`src/rtl/branch_predictor_pkg.sv`:
```
// Shared types for the branch target buffer: word type, 2-bit direction
// counter states and the BTB entry layout.
package branch_predictor_pkg;

  typedef logic [31:0] word_t;

  typedef enum logic [1:0] {
    STRONG_NT = 2'b00,
    WEAK_NT   = 2'b01,
    WEAK_T    = 2'b10,
    STRONG_T  = 2'b11
  } pred_cnt_t;

  localparam int BTB_DEF_ENTRIES = 8;
  // Tag is pc[31:IDX_W+2] for the default table depth.
  localparam int BTB_TAG_W = 30 - $clog2(BTB_DEF_ENTRIES);

  typedef struct packed {
    logic                 valid;
    logic [BTB_TAG_W-1:0] tag;
    word_t                target;
    pred_cnt_t            cnt;
  } btb_entry_t;

endpackage

```
`src/rtl/branch_predictor_if.sv`:
```
// Fetch-side prediction and execute-side training bundle for the BTB.
interface bp_if;
  import branch_predictor_pkg::*;

  word_t pc;
  logic  pred_control;
  word_t pred_branch;
  logic  upd_en;
  word_t upd_pc;
  logic  upd_taken;
  word_t upd_target;

  modport bp (
    input  pc, upd_en, upd_pc, upd_taken, upd_target,
    output pred_control, pred_branch
  );

  modport tb (
    output pc, upd_en, upd_pc, upd_taken, upd_target,
    input  pred_control, pred_branch
  );

endinterface

```
`src/rtl/branch_predictor_sat_counter2.sv`:
```
// Combinational 2-bit saturating counter step; inc wins if both are set.
module sat_counter2
  import branch_predictor_pkg::*;
(
  input  pred_cnt_t cnt,
  input  logic      inc,
  input  logic      dec,
  output pred_cnt_t cnt_next
);

  always_comb begin
    cnt_next = cnt;
    if (inc) begin
      unique case (cnt)
        STRONG_NT: cnt_next = WEAK_NT;
        WEAK_NT:   cnt_next = WEAK_T;
        WEAK_T:    cnt_next = STRONG_T;
        STRONG_T:  cnt_next = STRONG_T;
        default:   cnt_next = cnt;
      endcase
    end else if (dec) begin
      unique case (cnt)
        STRONG_NT: cnt_next = STRONG_NT;
        WEAK_NT:   cnt_next = STRONG_NT;
        WEAK_T:    cnt_next = WEAK_NT;
        STRONG_T:  cnt_next = WEAK_T;
        default:   cnt_next = cnt;
      endcase
    end
  end

endmodule

```
`src/rtl/branch_predictor.sv`:
```
// Direct-mapped BTB with 2-bit direction counters: combinational lookup on
// the fetch PC, single-entry training per cycle from resolved branches.
module branch_predictor
  import branch_predictor_pkg::*;
#(
  parameter int ENTRIES = 8,
  parameter int IDX_W   = $clog2(ENTRIES)
) (
  input logic CLK,
  input logic nRST,
  bp_if.bp    bpif
);

  function automatic logic [BTB_TAG_W-1:0] tag_of(input word_t a);
    word_t s;
    s = a >> (IDX_W + 2);
    return s[BTB_TAG_W-1:0];
  endfunction

  btb_entry_t tbl_q [ENTRIES];

  // Lookup path: reads only pc and the table, never the update inputs.
  logic [IDX_W-1:0] lk_idx;
  btb_entry_t       lk_entry;
  logic             lk_hit;

  assign lk_idx   = bpif.pc[IDX_W+1:2];
  assign lk_entry = tbl_q[lk_idx];
  assign lk_hit   = lk_entry.valid && (lk_entry.tag == tag_of(bpif.pc));

  assign bpif.pred_control = lk_hit && lk_entry.cnt[1];
  assign bpif.pred_branch  = (lk_hit && lk_entry.cnt[1]) ? lk_entry.target : '0;

  logic [IDX_W-1:0] up_idx;
  btb_entry_t       up_entry;
  logic             up_hit;
  pred_cnt_t        up_cnt_next;
  btb_entry_t       up_entry_d;
  logic             up_we;

  assign up_idx   = bpif.upd_pc[IDX_W+1:2];
  assign up_entry = tbl_q[up_idx];
  assign up_hit   = up_entry.valid && (up_entry.tag == tag_of(bpif.upd_pc));

  sat_counter2 u_cnt (
    .cnt      (up_entry.cnt),
    .inc      (bpif.upd_en && up_hit && bpif.upd_taken),
    .dec      (bpif.upd_en && up_hit && !bpif.upd_taken),
    .cnt_next (up_cnt_next)
  );

  always_comb begin
    up_we      = 1'b0;
    up_entry_d = up_entry;
    if (bpif.upd_en) begin
      if (up_hit) begin
        up_we          = 1'b1;
        up_entry_d.cnt = up_cnt_next;
        if (bpif.upd_taken) up_entry_d.target = bpif.upd_target;
      end else if (bpif.upd_taken) begin
        // Taken miss replaces whatever occupies the slot.
        up_we             = 1'b1;
        up_entry_d.valid  = 1'b1;
        up_entry_d.tag    = tag_of(bpif.upd_pc);
        up_entry_d.target = bpif.upd_target;
        up_entry_d.cnt    = WEAK_T;
      end
    end
  end

  always_ff @(posedge CLK or negedge nRST) begin
    if (!nRST) begin
      for (int i = 0; i < ENTRIES; i++) begin
        tbl_q[i] <= '{valid: 1'b0, tag: '0, target: '0, cnt: WEAK_NT};
      end
    end else if (up_we) begin
      tbl_q[up_idx] <= up_entry_d;
    end
  end

endmodule

```
`src/flat_wrapper.sv`:
```
// flat-port wrapper written by rule: the top's interface ports become plain ports
module branch_predictor_flat import branch_predictor_pkg::*;
#(
  parameter int ENTRIES = 8,
  parameter int IDX_W   = $clog2(ENTRIES)
)
  (CLK, nRST, bpif_pc, bpif_upd_en, bpif_upd_pc, bpif_upd_taken, bpif_upd_target, bpif_pred_control, bpif_pred_branch);
  bp_if bpif_i ();
  input logic CLK;
  input logic nRST;
  input wire logic [$bits(bpif_i.pc)-1:0] bpif_pc;
  input wire logic [$bits(bpif_i.upd_en)-1:0] bpif_upd_en;
  input wire logic [$bits(bpif_i.upd_pc)-1:0] bpif_upd_pc;
  input wire logic [$bits(bpif_i.upd_taken)-1:0] bpif_upd_taken;
  input wire logic [$bits(bpif_i.upd_target)-1:0] bpif_upd_target;
  output wire logic [$bits(bpif_i.pred_control)-1:0] bpif_pred_control;
  output wire logic [$bits(bpif_i.pred_branch)-1:0] bpif_pred_branch;
  assign bpif_i.pc = bpif_pc;
  assign bpif_i.upd_en = bpif_upd_en;
  assign bpif_i.upd_pc = bpif_upd_pc;
  assign bpif_i.upd_taken = bpif_upd_taken;
  assign bpif_i.upd_target = bpif_upd_target;
  assign bpif_pred_control = bpif_i.pred_control;
  assign bpif_pred_branch = bpif_i.pred_branch;
  branch_predictor #(.ENTRIES(ENTRIES), .IDX_W(IDX_W)) u_core (.CLK(CLK), .nRST(nRST), .bpif(bpif_i));
endmodule
```
`config.mk`:
```
export PLATFORM = ihp-sg13g2
export DESIGN_NAME = branch_predictor_flat
export DESIGN_NICKNAME = d
export VERILOG_FILES = /design/src/rtl/branch_predictor_pkg.sv /design/src/rtl/branch_predictor_if.sv /design/src/rtl/branch_predictor_sat_counter2.sv /design/src/rtl/branch_predictor.sv /design/src/flat_wrapper.sv
export SDC_FILE = /design/constraint.sdc
export NUM_CORES = 1
export LEC_CHECK = 0
export ABC_AREA = 0
export BUFFER_PORTS_ARGS = -buffer_cell sg13g2_buf_2
export CAP_MARGIN = 20
export CORE_ASPECT_RATIO = 1.1
export CORE_MARGIN = 22
export CORE_UTILIZATION = 55
export DETAILED_ROUTE_END_ITERATION = 16
export PLACE_DENSITY = 0.73
export SYNTH_ARGS = -nofsm -noshare
export SYNTH_HDL_FRONTEND = slang
export SYNTH_SLANG_ARGS = --single-unit
```
`constraint.sdc`:
```
create_clock -name CLK -period 2 [get_ports CLK]
set_input_delay 0.2 -clock CLK [delete_from_list [all_inputs] [get_ports CLK]]
set_output_delay 0.2 -clock CLK [all_outputs]
set_load 0.01 [all_outputs]
```
# ---- Word level (Yosys, flattened, before mapping)
# Cells that the tools add are included.
dict set report word_totals {
  in_bits 100
  register_bits 496
}
dict set report op_classes {
  magnitude_cmp 3
  n_eq_ne 5
  n_reduce_logical 11
  n_bitwise 2
  mux 22
}
# cell n
set ops {}
lappend ops {{bitwise mux 496 bit} 1}
lappend ops {{2-to-1 mux 62 bit} 7}
lappend ops {{binary-select mux 62 bit (select 3 bit)} 2}
lappend ops {{demux 62 bit (select 3 bit)} 1}
lappend ops {{2-to-1 mux 32 bit} 2}
lappend ops {{equality test 27 bit} 2}
lappend ops {{2-to-1 mux 34 bit} 1}
lappend ops {{2-to-1 mux 28 bit} 1}
lappend ops {{case mux 2 bit (3 select lines)} 2}
lappend ops {{greater-or-equal comparator 4 bit (second input constant)} 2}
lappend ops {{inverter 3 -> 4 bit} 2}
lappend ops {{logical AND 1 bit} 7}
lappend ops {{equality test 2 bit (second input constant)} 2}
lappend ops {{less-than comparator 4 x 1 -> 1 bit (second input constant)} 1}
lappend ops {{2-to-1 mux 2 bit} 2}
lappend ops {{OR reduction 2 bit} 2}
lappend ops {{2-to-1 mux 1 bit} 3}
lappend ops {{equality test 2 x 1 -> 1 bit (second input constant)} 1}
lappend ops {{zero test 2 bit} 1}
lappend ops {{zero test 1 bit} 1}

# ---- Logic depth before layout (Yosys ltp)
# Gate-level depths: netlist (run 1).
dict set report depth {
  depth_word 13
  mapped_depth 17
}

# ---- Modules after synthesis
# From an unflattened synthesis (run 1), not the netlist that was laid out.
dict set report unflattened {
  hier_cells 2226
  hier_area_um2 52093.0
}
# mod seq_area_each_um2 n_inst area_each_um2 cells_per_inst
set modules_own_cells {}
lappend modules_own_cells {branch_predictor 24298.4 1 52015.0 2217}
lappend modules_own_cells {sat_counter2 0.0 1 78.0 9}

# ---- Least setup slack after synthesis (run 1)
# No wires, ideal clock.
dict set report synth_path {
  kind {input to output}
  from {in bpif_pc[4]}
  to {out bpif_pred_branch[10]}
  n_path_buf 5
  arrival_time_ns 1.673
  cell_stages 11
  required_ns 1.800
  path_slack_ns 0.127
  cell_sequence {buf_1 -> buf_4 -> buf_2 -> mux4_1 -> mux2_1 -> xor2_1 -> nor4_1 -> nand4_1 -> buf_2 -> buf_4 -> nor2_1}
}
dict set report synth_between {
  elab_chain_cells 8
}
# element line
set synth_lines {}
lappend synth_lines {{from (decl)} flat_wrapper.sv:11} ;# input wire logic [$bits(bpif_i.pc)-1:0] bpif_pc;
lappend synth_lines {{inverter 3 -> 4 bit (implied by the code) *} branch_predictor.sv:28} ;# assign lk_entry = tbl_q[lk_idx];
lappend synth_lines {{binary-select mux 62 bit (select 3 bit) *} branch_predictor.sv:28}
lappend synth_lines {{2-to-1 mux 62 bit (implied by the code) * (2 in a row)} branch_predictor.sv:28}
lappend synth_lines {{equality test 27 bit} branch_predictor.sv:29} ;# assign lk_hit = lk_entry.valid && (lk_entry.tag == tag_of(bpif.pc));
lappend synth_lines {{logical AND 1 bit} branch_predictor.sv:29}
lappend synth_lines {{logical AND 1 bit} branch_predictor.sv:32} ;# assign bpif.pred_branch = (lk_hit && lk_entry.cnt[1]) ? lk_entry.target : '0;
lappend synth_lines {{2-to-1 mux 32 bit *} branch_predictor.sv:32}
lappend synth_lines {{to (decl)} flat_wrapper.sv:17} ;# output wire logic [$bits(bpif_i.pred_branch)-1:0] bpif_pred_branch;
# Mark *: on every way between the ends. The rest lies on a longest branch, timed or not. The select of a mux whose other input is x is not followed.

# ---- Worst setup path after layout (run 1)
dict set report layout_path {
  from {reg u_core.tbl_q[161] in the netlist's numbering}
  to {reg u_core.tbl_q[100] in the netlist's numbering}
}
dict set report layout_between {
  elab_chain_cells 8
  word_cells_on_any_way 10
  cone_classes {eq/ne (1); mux (8); reduce/logical (1)}
}
# element line
set layout_lines {}
lappend layout_lines {{from (decl)} branch_predictor.sv:20} ;# btb_entry_t tbl_q [ENTRIES];
lappend layout_lines {{from (signal, indexed assignment)} branch_predictor.sv:74} ;# tbl_q[i] <= '{valid: 1'b0, tag: '0, target: '0, cnt: WEAK_NT};
lappend layout_lines {{from (signal, indexed assignment)} branch_predictor.sv:77} ;# tbl_q[up_idx] <= up_entry_d;
lappend layout_lines {{binary-select mux 62 bit (select 3 bit) *} branch_predictor.sv:42} ;# assign up_entry = tbl_q[up_idx];
lappend layout_lines {{2-to-1 mux 62 bit (implied by the code) * (2 in a row)} branch_predictor.sv:42}
lappend layout_lines {{equality test 27 bit *} branch_predictor.sv:43} ;# assign up_hit = up_entry.valid && (up_entry.tag == tag_of(bpif.upd_pc));
lappend layout_lines {{logical AND 1 bit *} branch_predictor.sv:43}
lappend layout_lines {{2-to-1 mux 28 bit} branch_predictor.sv:56} ;# if (up_hit) begin
lappend layout_lines {{2-to-1 mux 62 bit} branch_predictor.sv:55} ;# if (bpif.upd_en) begin
lappend layout_lines {{bitwise mux 496 bit} branch_predictor.sv:77}
# Marked as above.
# A chain may end at the register's enable or synchronous reset.

==> results of run 1 <==
==> stage by stage <==
| stage | hold WS (ns) | setup TNS [ns] | worst slack [ns] | area, um2 | cells |
|---|---|---|---|---|---|
| 6_report | 0.196 | -138.62 | -0.383 | 98700 | 6294 |
| 5_1_grt | 0.111 | -191.54 | -0.506 | 98700 | 6294 |
| 4_1_cts | 0.118 | -88.37 | -0.374 | 93500 | 6241 |
| 3_5_place_dp | 0.314 | -291.47 | -0.787 | 86600 | 6109 |
| 3_3_place_gp | 0.307 | -259.58 | -0.564 | 86500 | 6104 |
| 2_1_floorplan | 0.292 | 0 | 0.127 | 79900 | 5566 |
==> how the worst max path moves through the flow <==
stage	from	to	slack, ns	cells past startpoint
global placement	bpif_upd_pc[2]	u_core.tbl_q[382]	-0.56	15
global route	u_core.tbl_q[160]	bpif_pred_branch[4]	-0.51	11
CTS	u_core.tbl_q[60]	bpif_pred_branch[4]	-0.37	12
detailed placement	bpif_upd_pc[3]	u_core.tbl_q[348]	-0.79	16
finish	u_core.tbl_q[161]	u_core.tbl_q[100]	-0.38	15
floorplan	bpif_pc[4]	bpif_pred_branch[10]	0.13	11
==> critical path: stages, from the launching register on <==
cell	delay [ns]
dfrbpq_1	0.17
buf_1	0.07
mux2_1	0.13
mux4_1	0.24
xnor2_1	0.22
nand4_1	0.20
buf_2	0.12
nor4_2	0.15
nand3_1	0.11
buf_4	0.12
buf_16	0.09
buf_16	0.09
buf_16	0.09
buf_16	0.08
a221oi_1	0.20
nand3_1	0.15
==> per-layer routing <==
layer	wire [um]	GRT usage	part of all wire
Metal2	110000	0.392	0.46
Metal3	97900	0.234	0.41
Metal4	31300	0.0276	0.13
Metal5	778	0	0.0032
==> area by class of cell <==
type                       instances  area, um2  area share
clock buffer                      81       3670      0.0372
inverter                          23        131     0.00132
multi-input combinational       3883      44700       0.453
sequential                       496      24300       0.246
timing repair buffer            1811      25900       0.262
==> cells in the final DEF, fill, tap and decap left out, drive strengths merged <==
master / synthesis / layout
a21o: 23 / 23
a21oi: 458 / 458
a221oi: 107 / 107
a22oi: 83 / 83
and2: 141 / 141
and3: 3 / 3
and4: 3 / 3
buf: 1164 / 1892
dfrbpq: 496 / 496
inv: 23 / 23
mux2: 148 / 148
mux4: 148 / 148
nand2: 128 / 128
nand2b: 29 / 29
nand3: 905 / 905
nand3b: 6 / 6
nand4: 408 / 408
nor2: 518 / 518
nor2b: 61 / 61
nor3: 60 / 60
nor4: 40 / 40
o21ai: 76 / 76
or2: 9 / 9
or3: 5 / 5
or4: 472 / 472
xnor2: 33 / 33
xor2: 19 / 19
==> kinds of logic after synthesis <==
kind of cell | share of synthesized area
AO/OA/AOI/OAI | 0.0950
flip-flops | 0.304
XOR/XNOR | 0.00945
AND/OR/NAND/NOR | 0.347
multiplexers | 0.104
buffers and inverters | 0.140
==> power by group through the flow <==
stage	logic [uW]	clock network (uW)	registers [uW]
final	3510	9230	12200
after global placement	3230	0	12300
after global routing	3720	9510	12200
after floorplan	2070	0	12300
after CTS	3360	9130	12200
after detailed placement	3310	0	12300
==> repair_timing <==
action                                 CTS  global route
pin swaps                              143           400
hold buffers                             0             0
gates resized for setup                284           386
setup buffers                           54            62
endpoints found under the hold margin    0             0
setup endpoints to repair              529           529
==> qor.csv, run 1 <==
metric,value,unit
syn-num-nets,5666,
hpwl,171000,um
diodes,0,
netlist_instances,5566,
ys_seq_area_frac,0.304,
violations,"fanout limit, setup timing",
portBuffers,128,
synthFlopType,dfrbpq_1,
ir_drop,0.00846,V
yosys-top-cells-count,"nand3_1 (905), buf_1 (763), nor2_1 (517)",
critPathKind,reg2reg,
leakage,3.81,uW
rsz0062_at_grt,yes,
cts_buffers,79,
antenna_left,0,
rows,105,
antenna_found_initial,0,
worstPathMaxFanout,8,
reg2reg_depth,15,
routed_wl,240000,um
largest_register_ffs,496,
finalCritPeriodShare,1.19,
first_iter_violations,5351,
reg.largest.list,u_core.tbl_q: 496 flops,
grt_pass1_wl,339000,um
tap_cells,0,
yosysMostFrequentCell,nand3_1,
h-tree-depth,4,
totalPowerFinal,25000,uW
synthTopCellsByArea,"dfrbpq_1 (30%), nand3_1 (10%), or4_1 (8.6%)",
gp_congestion,0.527,
required,2.20,ns
ys_ff_latch,496,
maxCapViolations,0,
worst_slew_pin_slew,0.481,ns
vias,50170,
cts-root-buf,buf_16,
hold_viol_final,0,
pwr_density_cell,253,nW/um2
p_switching,5430,uW
rr_endpoint,u_core.tbl_q[100],
clock_latency,0.35,ns
io-pin-count,133,
clk_path_buf_depth,3,
die-area,181000,um2
firstDrtPassIters,5,
viasPerCell,7.97,
slew_viol_final,0,
p_comb_frac,0.141,
hold_class,in2async,
r2r_start,u_core.tbl_q[161],
cts_tree,built,
drc,0,
avgRoutedWirePerCell,38.1,um
n_fill_cell,6303,
drive_above_1_share,0.177,
start_kind,flop,
grt_pass1_vias,44632,
clock-skew-final,0.0167,ns
status,finished with violations,
synth_area,79900,um2
rrSetupSlack,-0.38,ns
synth_top_cell_by_area,dfrbpq_1,
min_period,2.38,ns
coreArea,144000,um2
die_y,444,um
setup_viol,529,
p_int,19500,uW
synth_cell_types,34,
track_usage,0.159,
crit_path_end_kind,flop,
avgSynthCellArea,14.4,um2
ys_warn_count,1,
arrival,2.58,ns
cts_num_sinks,496,
netlist.area_leader.share,0.304,
maxSlewHeadroom,0.808,
start_util,0.555,
grt_max_degree,17,
drv_fanout,1,
grt_overflow,0,
swShare,0.218,
die_w,407,um
fmaxAchievable,420,MHz
clkPwrFrac,0.370,
seqPwrFrac,0.489,
cts.clk_slew.worst_paths,0.03,ns
layout_setup_ws,-0.383,ns
regMostFlops,u_core.tbl_q,
syn2layout_area_growth,23.6,%
fin_util,0.685,
nNetsFinal,6394,
No activity file was read; power rests on OpenSTA's default activity.
==> run 2: changes to the inputs <==
==> constraint.sdc (replaced) <==
create_clock -name CLK -period 2 [get_ports CLK]
set_input_delay 0.3 -clock CLK [delete_from_list [all_inputs] [get_ports CLK]]
set_output_delay 0.3 -clock CLK [all_outputs]
set_load 0.01 [all_outputs]
==> run 2 against run 1 <==
Against the previous run:
- the flow still finishes with violations (fanout limit, setup timing)
- die area unchanged
- core utilization up 0.99 points
- first-iteration DRC count grew 3.4%
- sequential power hardly changed
==> qor.csv, run 2 (synthesis results as in run 1) <==
metric,value,unit
status,finished with violations,
violations,"fanout limit, setup timing",
cts_buffers,79,
crit_path_end_kind,output port,
grt_max_degree,17,
ir_drop,0.0341,V
nNetsFinal,6437,
crit_top_cell,buf_8,
pwr_density_cell,250,nW/um2
p_int,19600,uW
h-tree-depth,4,
wl_metal3,99300,um
metal2_length,109000,um
diodes,0,
rows,105,
largest_register_ffs,496,
clock_latency,0.35,ns
firstDrtPassIters,6,
arrival,2.29,ns
wl_metal4,31300,um
cts-root-buf,buf_16,
tns,-106.94,ns
coreArea,144000,um2
syn2layout_area_growth,25.4,%
n_fill_cell,6125,
p_comb_frac,0.144,
cts_hold_buf,0,
track_usage,0.159,
antenna_found_initial,0,
p_switching,5450,uW
drv_fanout,1,
layout_commonest_cell,nand3_1,
leakage,3.76,uW
mostFrequentLayoutCells,"nand3_1 (905), buf_1 (821), nor2_1 (493), dfrbpq_1 (493), or4_1 (472)",
start_util,0.555,
design_area,100000,um2
clk_path_buf_depth,3,
drive_above_1_share,0.188,
cpPeakStageDelay,0.27,ns
drc,0,
clock-skew-final,0.0159,ns
pre_cts_slack,-1.02,ns
first_iter_violations,5531,
worstPathMaxFanout,8,
worst_slew_pin_slew,0.437,ns
antenna_left,0,
fmaxAchievable,387,MHz
reg.largest.list,u_core.tbl_q: 496 flops,
grt_pass1_wl,339000,um
setup_viol,529,
die-area,181000,um2
regMostFlops,u_core.tbl_q,
required,1.70,ns
swShare,0.217,
maxCapViolations,0,
rsz0062_at_grt,yes,
rrSetupSlack,-0.27,ns
avgRoutedWirePerCell,37.9,um
io-pin-count,133,
die_w,407,um
start_kind,input pin,
grt_overflow,0,
vias,50265,
gp_congestion,0.518,
worstPathCellList,buf_4 -> buf_8 -> buf_2 -> buf_8 -> nand3_1 -> o21ai_1 -> mux4_1 -> nand4_1 -> nor4_2 -> nand4_1 -> buf_8 -> buf_1 -> buf_8 -> nor2_2 -> buf_2,
placed_cells,6152,
seqPwrFrac,0.488,
cts_tree,built,
layout_setup_ws,-0.586,ns
critPathKind,in2out,
clkPwrFrac,0.369,
min_period,2.59,ns
cts.clk_slew.worst_paths,0.02,ns
grt_pass1_vias,44550,
stdcell_count,6337,
hpwl,173000,um
cts_num_sinks,496,
tap_cells,0,
maxSlewHeadroom,0.826,
place_area,87900,um2
hold_viol_final,0,
hold_class,reg2reg,
slew_viol_final,0,
slowest_stage,mux4_1,
die_y,444,um
portBuffers,128,
finalCritPeriodShare,1.29,
viasPerCell,7.93,
fin_util,0.695,
routed_wl,240000,um
run 2: changes by cell type in the layout (fill, tap and decap cells not counted), sizes merged:
cell | before | now
buf | 1892 | 1935
run 2: critical path: cells and delay by family:
family	cells	cell delay, ns
compound gates	1	0.10
mux	1	0.27
simple gates	5	0.67
buf+inv	8	0.92
run 2: path summary, 6_finish.rpt:
check,start,to,depth (start not counted)
worst max-delay path,bpif_pc[2],bpif_pred_branch[3],15
worst min-delay path,u_core.tbl_q[434],u_core.tbl_q[434],2
worst max register to register,u_core.tbl_q[161],u_core.tbl_q[351],16
worst min register to register,u_core.tbl_q[434],u_core.tbl_q[434],2
max in group asynchronous,nRST,u_core.tbl_q[232],5
min in group asynchronous,nRST,u_core.tbl_q[485],1
run 2: final cells by class:
type / instances / area (um2) / area share
multi-input cells: 3883 / 44800 / 0.447
repair buffers: 1854 / 27300 / 0.272
flip-flops and latches: 496 / 24300 / 0.243
clock buffers: 81 / 3670 / 0.0367
inverters: 23 / 143 / 0.00143
run 2: timing repair:
| action | in CTS | in global routing |
|---|---|---|
| setup buffers | 51 | 72 |
| endpoints found under the setup margin | 529 | 529 |
| pin swaps | 131 | 396 |
| endpoints found under the hold margin | 0 | 0 |
| gates resized for setup | 273 | 421 |
run 2: stage by stage:
stage / hold slack, ns / total power, uW
after floorplan: 0.292 / 14300
after global placement: 0.305 / 15600
after detailed placement: 0.316 / 15700
after CTS: 0.247 / 24800
after global routing: 0.266 / 25500
final: 0.326 / 25100
run 2: power groups by stage:
stage | Clock [uW] | Sequential [uW] | Combinational [uW]
2_1_floorplan | 0 | 12300 | 2070
3_3_place_gp | 0 | 12300 | 3290
3_5_place_dp | 0 | 12300 | 3380
4_1_cts | 9140 | 12200 | 3450
5_1_grt | 9510 | 12200 | 3810
6_report | 9240 | 12200 | 3600
run 2: per-layer routing:
layer	GRT usage	part of all wire
Metal2	0.394	0.45
Metal3	0.236	0.41
Metal4	0.0228	0.13
Metal5	0.000695	0.0033
